--- config.mk ---
export PLATFORM = ihp-sg13g2
export DESIGN_NAME = fetch_stage
export DESIGN_NICKNAME = d
export VERILOG_FILES = /design/src/rtl/fetch_stage.sv
export SDC_FILE = /design/constraint.sdc
export NUM_CORES = 1
export LEC_CHECK = 0
export BUFFER_PORTS_ARGS = -buffer_cell sg13g2_buf_2
export CAP_MARGIN = 15
export CORE_MARGIN = 30
export CORE_UTILIZATION = 55
export DETAILED_ROUTE_END_ITERATION = 10
export GPL_ROUTABILITY_DRIVEN = 0
export PLACE_DENSITY = 0.82
export REMOVE_ABC_BUFFERS = 1
export SYNTH_ARGS = -nofsm -noshare
export SYNTH_HDL_FRONTEND = slang
export SYNTH_SLANG_ARGS = --single-unit
export TNS_END_PERCENT = 20
--- constraint.sdc ---
create_clock -name clk -period 2.08 [get_ports clk]
set_clock_uncertainty 0.2 [all_clocks]
set_input_delay 0.312 -clock clk [delete_from_list [all_inputs] [get_ports clk]]
set_output_delay 0.312 -clock clk [all_outputs]
set_load 0.03 [all_outputs]
--- src/rtl/fetch_stage.sv ---
// fetch_stage: owns the PC and the instruction-memory request/valid handshake.
// Registers {inst, pc} toward decode; a one-entry skid holds responses during stall.
module fetch_stage #(
   parameter logic [31:0] RESET_PC = 32'h1000_0000,
   parameter logic [31:0] NOP      = 32'h0000_0013
) (
   input  logic        clk,
   input  logic        rst,
   input  logic        pc_sel,
   input  logic [31:0] redirect_pc,
   input  logic        stall,
   output logic        imem_req,
   output logic [31:0] imem_addr,
   input  logic [31:0] imem_rdata,
   input  logic        imem_valid,
   output logic [31:0] inst,
   output logic [31:0] inst_pc,
   output logic        inst_valid
);

   typedef enum logic [1:0] {
      BOOT,
      FETCH,
      DRAIN
   } state_e;

   typedef struct packed {
      logic [31:0] word;
      logic [31:0] pc;
   } fetch_t;

   state_e      state_q;
   logic [31:0] pc_q;
   logic        req_q;
   fetch_t      out_q;
   logic        out_v_q;
   fetch_t      skid_q;
   logic        skid_v_q;

   logic [31:0] tgt;
   logic [31:0] pc_inc;
   logic        rsp;
   logic        unused;

   assign tgt    = {redirect_pc[31:2], 2'b00};
   assign pc_inc = pc_q + 32'd4;
   assign unused = ^redirect_pc[1:0];

   // req_q is high exactly while a request is outstanding in FETCH
   assign rsp = req_q & imem_valid;

   assign imem_req   = req_q;
   assign imem_addr  = pc_q;
   assign inst       = out_q.word;
   assign inst_pc    = out_q.pc;
   assign inst_valid = out_v_q;

   always_ff @(posedge clk or negedge rst) begin
      if (!rst) begin
         state_q  <= BOOT;
         pc_q     <= RESET_PC;
         req_q    <= 1'b0;
         out_q    <= '{word: NOP, pc: 32'h0};
         out_v_q  <= 1'b0;
         skid_q   <= '0;
         skid_v_q <= 1'b0;
      end else begin
         unique case (state_q)
            BOOT: begin
               if (pc_sel) pc_q <= tgt;
               state_q <= FETCH;
               req_q   <= 1'b1;
            end
            FETCH: begin
               if (pc_sel) begin
                  pc_q       <= tgt;
                  out_q.word <= NOP;
                  out_v_q    <= 1'b0;
                  skid_v_q   <= 1'b0;
                  if (req_q && !imem_valid) begin
                     state_q <= DRAIN;
                     req_q   <= 1'b0;
                  end else begin
                     req_q <= 1'b1;
                  end
               end else if (rsp) begin
                  pc_q <= pc_inc;
                  if (stall) begin
                     skid_q   <= '{word: imem_rdata, pc: pc_q};
                     skid_v_q <= 1'b1;
                     req_q    <= 1'b0;
                  end else begin
                     out_q   <= '{word: imem_rdata, pc: pc_q};
                     out_v_q <= 1'b1;
                  end
               end else if (!stall) begin
                  if (skid_v_q) begin
                     out_q    <= skid_q;
                     out_v_q  <= 1'b1;
                     skid_v_q <= 1'b0;
                     req_q    <= 1'b1;
                  end else begin
                     out_q.word <= NOP;
                     out_v_q    <= 1'b0;
                  end
               end
            end
            DRAIN: begin
               if (pc_sel) pc_q <= tgt;
               if (imem_valid) begin
                  state_q <= FETCH;
                  req_q   <= 1'b1;
               end
            end
            default: begin
               state_q <= BOOT;
               req_q   <= 1'b0;
            end
         endcase
      end
   end

endmodule
; ---- Word-level counts from Yosys, hierarchy flattened
; Index checks and enable logic that the tools add are counted.
[op_classes]
n_addsub = 1
n_eq_ne = 13
muxes = 31
bitwise_logic = 3
reduce_logical = 13
[op_table]
columns = op, n
row1 = 2-to-1 mux 32 bit, 6
row2 = 2-to-1 mux 64 bit, 3
row3 = case mux 32 bit (2 select lines), 1
row4 = "adder 32 x 3 -> 32 bit, second input constant", 1
row5 = 2-to-1 mux 1 bit, 16
row6 = "!= test 4 bit, second input constant", 3
row7 = AND reduction 4 bit, 3
row8 = AND reduction 3 bit, 3
row9 = "!= test 2 bit, second input constant", 4
row10 = 2-to-1 mux 2 bit, 3
row11 = "!= test 3 bit, second input constant", 2
row12 = case mux 2 bit (3 select lines), 1
row13 = nonzero test 2 bit, 2
row14 = "!= test 3 x 2 -> 1 bit, second input constant", 1
row15 = case mux 1 bit (3 select lines), 1
row16 = "equality test 2 x 1 -> 1 bit, second input constant", 1
row17 = "equality test 2 bit, second input constant", 1
row18 = logical NOT 2 bit, 1
row19 = "!= test 2 x 1 -> 1 bit, second input constant", 1
row20 = NOT 1 bit, 2
row21 = AND reduction 2 bit, 1
row22 = OR reduction 2 bit, 1
row23 = bitwise AND 1 bit, 1
row24 = logical AND 1 bit, 1
row25 = logical NOT 1 bit, 1
[word_totals]
ff_bits = 165
in_bits = 69
wordCells = 70

; ---- Longest topological paths before layout
; Gate-level depths: netlist (run 1).
[logic_depth]
ltp_word = 5
ltp_mapped = 9
mapped_depth_nobuf = 5

; ---- Worst setup path after synthesis (run 1)
; No wires, ideal clock.
[synth_path]
kind = register to register
from = register pc_q[2], in the netlist imem_addr[2]
to = register pc_q[27], in the netlist imem_addr[27]
t_arrival_ps = 1449
required_ps = 1756
setup_slack_ps = 307
path_stages_with_launch = 9
path_buffers = 3
period_less_slack_ps = 1773
path_cell_list = dfrbpq_1 -> buf_16 -> nand4_1 -> or4_1 -> buf_4 -> or4_1 -> buf_2 -> and3_1 -> or4_1
[synth_via]
elab_chain_cells = 4
[synth_lines]
columns = item, line_no
row1 = start: declaration, 33  ; logic [31:0] pc_q;
row2 = start signal: assignment, 70  ; if (pc_sel) pc_q <= tgt;
row3 = start signal: assignment, 76  ; pc_q <= tgt;
row4 = start signal: assignment, 87  ; pc_q <= pc_inc;
row5 = adder 32 x 3 -> 32 bit, 46  ; assign pc_inc = pc_q + 32'd4;
row6 = 2-to-1 mux 32 bit, 86  ; end else if (rsp) begin
row7 = 2-to-1 mux 32 bit, 75  ; if (pc_sel) begin
row8 = case mux 32 bit (2 select lines), 68  ; unique case (state_q)
; Every way passes these cells. The select of a mux whose other input is x is not followed.
; A chain may end at the register's enable or synchronous reset.

; ---- Worst setup path after layout (run 1)
[layout_path]
from = register pc_q[4], in the netlist imem_addr[4]
to = register pc_q[30], in the netlist imem_addr[30]
; The elaborated chain is that of the path after synthesis.

==> results of run 1 <==
routing by layer:
metal	GRT usage [%]	wire, um	vias up
Metal5	0	0	-
Metal4	0.0454	1040	0
Metal3	15.1	15300	206
Metal2	22.1	17300	3256
Metal1	-	-	3440
synthesized netlist by cell type (5+ instances only):
master	number	area, um^2
dfrbpq_1	159	7790
and3_1	9	114
nand2b_1	6	54.4
mux2_1	58	1050
nor3_1	17	154
a221oi_1	6	87.1
nor2b_1	5	45.4
a22oi_1	41	445
nand2_1	41	298
inv_1	27	147
buf_2	17	154
o21ai_1	65	590
nand4_1	18	196
and2_1	26	236
nand3_1	22	200
a21oi_1	92	835
nor2_1	71	515
buf_1	54	392
a21o_1	9	114
sequential cells by signal, indices dropped and copies added, names as in the netlist:
signal / count
imem_req: 1
inst_pc: 30
state_q: 2
inst_valid: 1
skid_v_q: 1
skid_q: 62
inst: 32
imem_addr: 30
stage by stage:
stage,area (um^2),setup WS [ns],cells
finish,18000,0.223,1078
global route,18000,0.145,1078
CTS,18000,0.244,1078
detailed placement,15500,0.262,970
global placement,15500,0.291,970
floorplan,13100,-1.34,692
worst max-delay path, cell delays in order, from the launching register on:
cell      delay [ns]
dfrbpq_1        0.26
nand4_1         0.26
or4_1           0.35
nor4_2          0.39
a21o_1          0.20
nand3_1         0.06
kinds of logic (layout without fill, tap and decap cells):
group,Yosys count,in the layout,share of synthesized area (%)
and+or+nand+nor,230,230,14.8
AOI/OAI and AO/OA,213,213,15.1
DFF,159,159,56.7
buffers and inverters,101,413,5.65
muxes,58,58,7.66
other,1,4,0.0528
xor gates and xnor gates,1,1,0.106
worst min-delay path by stage:
stage / from / endpoint / slack, ns
after floorplan: skid_q[10] / skid_q[10] / 0.06
after global placement: skid_q[30] / skid_q[30] / 0.07
after detailed placement: skid_q[7] / skid_q[7] / 0.07
after CTS: redirect_pc[22] / imem_addr[22] / 0.005
after global routing: redirect_pc[16] / imem_addr[16] / 0.02
final: redirect_pc[22] / imem_addr[22] / 0.02
final cells by class:
type	instances	area, um^2
Clock buffer	49	1500
Clock inverter	1	5.44
Fill cell	1035	6430
Inverter	27	147
Multi-Input combinational cell	502	5170
Sequential cell	159	7790
Tie cell	4	29.0
Timing Repair Buffer	336	3330
power groups by stage:
stage / Clock, uW / Sequential (uW) / Combinational (uW)
floorplan: 0 / 7440 / 1630
global placement: 0 / 6760 / 3760
detailed placement: 0 / 6810 / 3820
CTS: 3310 / 6790 / 3950
global route: 3450 / 6930 / 4300
finish: 3290 / 6810 / 3960
==> key figures, run 1 <==
Die
  • # Taps: 0
  • Core area: 0.0244 mm^2
  • Starting density of the core: 56.3%
  • Die area: 0.0475 mm^2
  • # rows: 41
  • I/O Pins: 167
  • Chip Height: 218 um
  • Die Width: 218 um

Setup path
  • CP endpoint: imem_addr[30]
  • CP endpoint kind: flop
  • Peak fanout along the critical path: 8
  • Worst EP required: 2.12 ns
  • Worst Path Arrival: 1.90 ns
  • Cell count of the worst reg-to-reg path: 5
  • Crit Reg-Reg Startpoint: imem_addr[4]
  • Worst setup SP type: flop
  • Critical path class: reg2reg
  • RR Endpoint: imem_addr[30]
  • CP startpoint: imem_addr[4]
  • Flop-to-flop setup slack: 0.22 ns

Finish
  • Nets@finish: 1,148
  • Post-layout util: 73.7%
  • Area added between synthesis and finish: 30.8%
  • Commonest non-fill, non-tap cell in the layout: buf_2
  • Fraction of layout cells with a size suffix above 1: 21.5%
  • Commonest non-fill, non-tap cells in the layout: buf_2 (176), dfrbpq_1 (159), buf_1 (98)
  • Ant. Diodes: 0

Timing
  • Slew Viols, Final: 0
  • Fin crit share: 89.3%
  • RSZ-0062 raised after global routing: no
  • Hold Violations, Final: 0
  • Setup_tns: 0 ns
  • Crit path time final: 1.86 ns
  • Slew HR: 82.9%
  • Hold_ws: 0.0196 ns
  • Fmax: 0.538 GHz
  • Actual slew at the worst max-slew pin: 0.429 ns
  • Final setup viols: 0
  • Max-fanout violation count: 1

Yosys
  • Post-synthesis sequential area ratio: 56.7%
  • Synth unique cells: 31
  • Syn Area/Cell: 18.0 um^2
  • YS warnings: 1
  • Ys flop type: dfrbpq_1
  • Gate Count Post-Synth: 763
  • Synthesized area: 0.0137 mm^2
  • Synthesized flop and latch total: 159

Power and ir drop
  • Reg power frac: 48.4%
  • Pwr Total: 14,100 uW
  • VDD IR max: 6.63 mV
  • Combinational Power Share: 28.1%
  • Pint: 9940 uW
  • Lkg Pwr: 0.555 uW
  • Sw Pwr: 4120 uW
  • Net Sw Frac: 29.3%
  • Clock Power Share: 23.4%
  • PD cells: 782 mW/mm^2

Placed design
  • IO buf count: 160
  • Detailed Place HPWL: 23,900 um

Global route
  • Largest net degree at the start of global routing: 17
  • First-pass GRT wire length: 50,100 um
  • Vias in the first global route: 7,050
  • Number of antenna violations at the first check in global routing: 0
  • GRT Overall Usage: 9.15%
  • GR Overflow Total: 0

Routing
  • Detailed-route via count: 6,902
  • 1st-pass router iterations: 5
  • Via/cell ratio: 6.40
  • Remaining DRCs: 0
  • Detail Route Antenna Nets: 0
  • 1st-iter DRT viols: 415
  • WL/cell: 31.2 um
  • Final wirelength: 33,600 um

Run status
  • Failing checks: max-fanout violations
  • Status: complete, but fails checks

Clocking
  • Root buffer cell: buf_8
  • TritonCTS Sinks: 159
  • H-tree levels: 5
  • CTS max path bufs: 3
  • Clock transition at the registers of the reported paths: 0.03 ns
  • Hold_buf cts: 58
  • CTS tree: done
  • Post-cts resize count: 0
  • Post-CTS Repair Setup Buffers: 0
  • TritonCTS buffer count: 49
  • Later-pin clock latency in the skew report: 0.37 ns

Worst hold path
  • HP Class: in2reg
  • WHS Path Cells: 4

Job
  • Max-Cap Viols: 0
(Power assumes the default switching activity.)
==> run 2: changes to the inputs <==
- HOLD_SLACK_MARGIN: unset -> 0.15
==> run 2 against run 1 <==
Net effect:
- the flow still finishes with violations (max-fanout violations)
- via count is 13% higher
- hold slack gained 0.13 ns
- core utilization is 10 points higher
- sequential power about the same
- final cell count up 14%
- critical path depth increased by 4
- critical path type is now in2reg
- critical endpoint is now inst[31]
==> key figures, run 2 (synthesis results as in run 1) <==
Timing
  • Setup_tns: 0 ns (unchanged)
  • Hold_ws: 0.148 ns (+0.128 ns)
  • Crit path time final: 2.02 ns (+0.167 ns)
  • RSZ-0062 raised after global routing: no
  • Hold Violations, Final: 0 (unchanged)
  • Max-fanout violation count: 1 (unchanged)
  • Slew Viols, Final: 0 (unchanged)
  • Actual slew at the worst max-slew pin: 0.415 ns (-0.0141 ns)
  • Fmax: 0.494 GHz (-8.3%)
  • Fin crit share: 97.3% (+8.1 points)
  • Slew HR: 83.4% (+0.56 points)
  • Final setup viols: 0 (unchanged)

Setup path
  • Worst EP required: 2.13 ns (about the same)
  • Crit path buf inv count: 6 (+6)
  • CP delay by family, top: buffers and inverters
  • Flop-to-flop setup slack: 0.11 ns (-0.11 ns)
  • Worst setup SP type: input port
  • CP endpoint kind: flop
  • Slowest CP cell: dlygate4sd3_1
  • Delay of the slowest cell on the worst path: 0.38 ns (about the same)
  • Crit Reg-Reg Startpoint: state_q[0]
  • Worst Path Arrival: 2.07 ns (+0.17 ns)
  • RR Endpoint: imem_addr[5]
  • CP cell instances: dlygate4sd3_1 > buf_2 > buf_1 > buf_1 > nor2_2 > buf_1 > a22oi_1 > a21oi_1 > dlygate4sd3_1
  • Most common cell on crit path: buf_1
  • Critical path class: in2reg
  • Peak fanout along the critical path: 7 (-1)
  • Cell count of the worst reg-to-reg path: 8 (+3)

Run status
  • Failing checks: max-fanout violations
  • Status: complete, but fails checks

Job
  • Max-Cap Viols: 0 (unchanged)

Routing
  • Via/cell ratio: 6.39 (-0.17%)
  • Final wirelength: 40,000 um (+19%)
  • Remaining DRCs: 0 (unchanged)
  • Metal3 Wirelength: 17,500 um (+14%)
  • 1st-iter DRT viols: 427 (+2.9%)
  • Detailed-route via count: 7,830 (+13%)
  • Metal4 wire len: 1790 um (+71%)
  • DRT Metal2 WL: 20,800 um (+20%)
  • 1st-pass router iterations: 5 (unchanged)
  • Detail Route Antenna Nets: 0 (unchanged)
  • WL/cell: 32.7 um (+4.9%)

Global route
  • Largest net degree at the start of global routing: 17 (unchanged)
  • GRT Overall Usage: 10.9% (+1.8 points)
  • GR Overflow Total: 0 (unchanged)
  • First-pass GRT wire length: 60,000 um (+20%)
  • Vias in the first global route: 8,076 (+15%)
  • Number of antenna violations at the first check in global routing: 0 (unchanged)

Worst hold path
  • Hold_sp: skid_q[54]
  • WHS Path Cells: 1 (-3)
  • Hold path endpoint: skid_q[54]
  • HP Class: reg2reg

Clocking
  • CTS max path bufs: 3 (unchanged)
  • Post-CTS Repair Setup Buffers: 0 (unchanged)
  • Later-pin clock latency in the skew report: 0.37 ns (about the same)
  • CTS tree: done
  • TritonCTS Sinks: 159 (unchanged)
  • H-tree levels: 5 (unchanged)
  • TritonCTS buffer count: 49 (unchanged)
  • Root buffer cell: buf_8
  • Clock transition at the registers of the reported paths: 0.03 ns (about the same)

Placed design
  • Detailed Place HPWL: 23,900 um (unchanged)
  • Placed Instance Area: 0.0155 mm^2 (unchanged)
  • IO buf count: 160 (unchanged)

Finish
  • Fraction of layout cells with a size suffix above 1: 19.8% (-1.7 points)
  • Ant. Diodes: 0 (unchanged)
  • Biggest register: skid_q
  • FILL cells: 774 (-25%)
  • Nets@finish: 1,295 (+13%)
  • Commonest non-fill, non-tap cell in the layout: dlygate4sd3_1
  • Final instance area: 0.0204 mm^2 (+14%)
  • Post-layout util: 83.7% (+10 points)
  • Area added between synthesis and finish: 48.6%
  • Max reg flops: 62 (unchanged)
  • Commonest non-fill, non-tap cells in the layout: dlygate4sd3_1 (205), buf_2 (178), dfrbpq_1 (159)

Die
  • Starting density of the core: 56.3% (unchanged)
  • # rows: 41 (unchanged)
  • Chip Height: 218 um (unchanged)
  • Die Width: 218 um (unchanged)
  • I/O Pins: 167 (unchanged)
  • Core area: 0.0244 mm^2 (unchanged)
  • # Taps: 0 (unchanged)
  • Die area: 0.0475 mm^2 (unchanged)

Power and ir drop
  • Pwr Total: 15,900 uW (+13%)
  • VDD IR max: 6.79 mV (+2.5%)
  • Lkg Pwr: 0.478 uW (-14%)
  • PD cells: 777 mW/mm^2 (-0.68%)
[run 2: layer usage]
metal   part of all wire (%)  global-route usage (%)
Metal2                    52                    27.4
Metal4                   4.5                   0.399
Metal5                 0.025                       0
Metal3                    44                    17.1
[run 2: power by group]
group	internal, uW	switching, uW	total (uW)
sequential	6140	656	6800
combinational	2880	2840	5710
clock	2280	1070	3350
[run 2: how the worst max path moves through the flow]
stage / start / to / slack, ns / depth (start not counted)
global route: pc_sel / inst[31] / 0.008 / 9
global placement: imem_valid / skid_q[34] / 0.29 / 7
finish: pc_sel / inst[31] / 0.06 / 9
detailed placement: imem_valid / skid_q[63] / 0.26 / 7
CTS: imem_valid / skid_q[62] / 0.05 / 9
floorplan: state_q[0] / inst_pc[12] / -1.34 / 4
[run 2: metrics by stage]
stage	setup slack [ns]	instances
floorplan	-1.34	692
global placement	0.291	970
detailed placement	0.262	970
CTS	0.0462	1225
global route	0.00811	1225
finish	0.0555	1225
[run 2: worst reg2reg max path: cells and delay by family (launching register included)]
kind / cells / stage delay, ns
buffers and inverters: 3 / 0.76
AND/OR/NAND/NOR: 3 / 0.53
flip-flops: 1 / 0.24
AO/OA/AOI/OAI: 2 / 0.13
[run 2: timing repair]
action                                  4_1_cts  5_1_grt
hold endpoints to repair                    164        0
hold buffers                                205        0
endpoints found under the setup margin        0       15
resized for setup                             0       12
[run 2: area by class of cell]
cell class	instances	area, um^2	share of cell area (%)
clock inverter	1	5.44	0.0267
clock buffer	49	1500	7.37
inverter	27	147	0.720
tie	4	29.0	0.142
timing repair buffer	483	5740	28.1
multi-input combinational	502	5200	25.5
sequential	159	7790	38.1
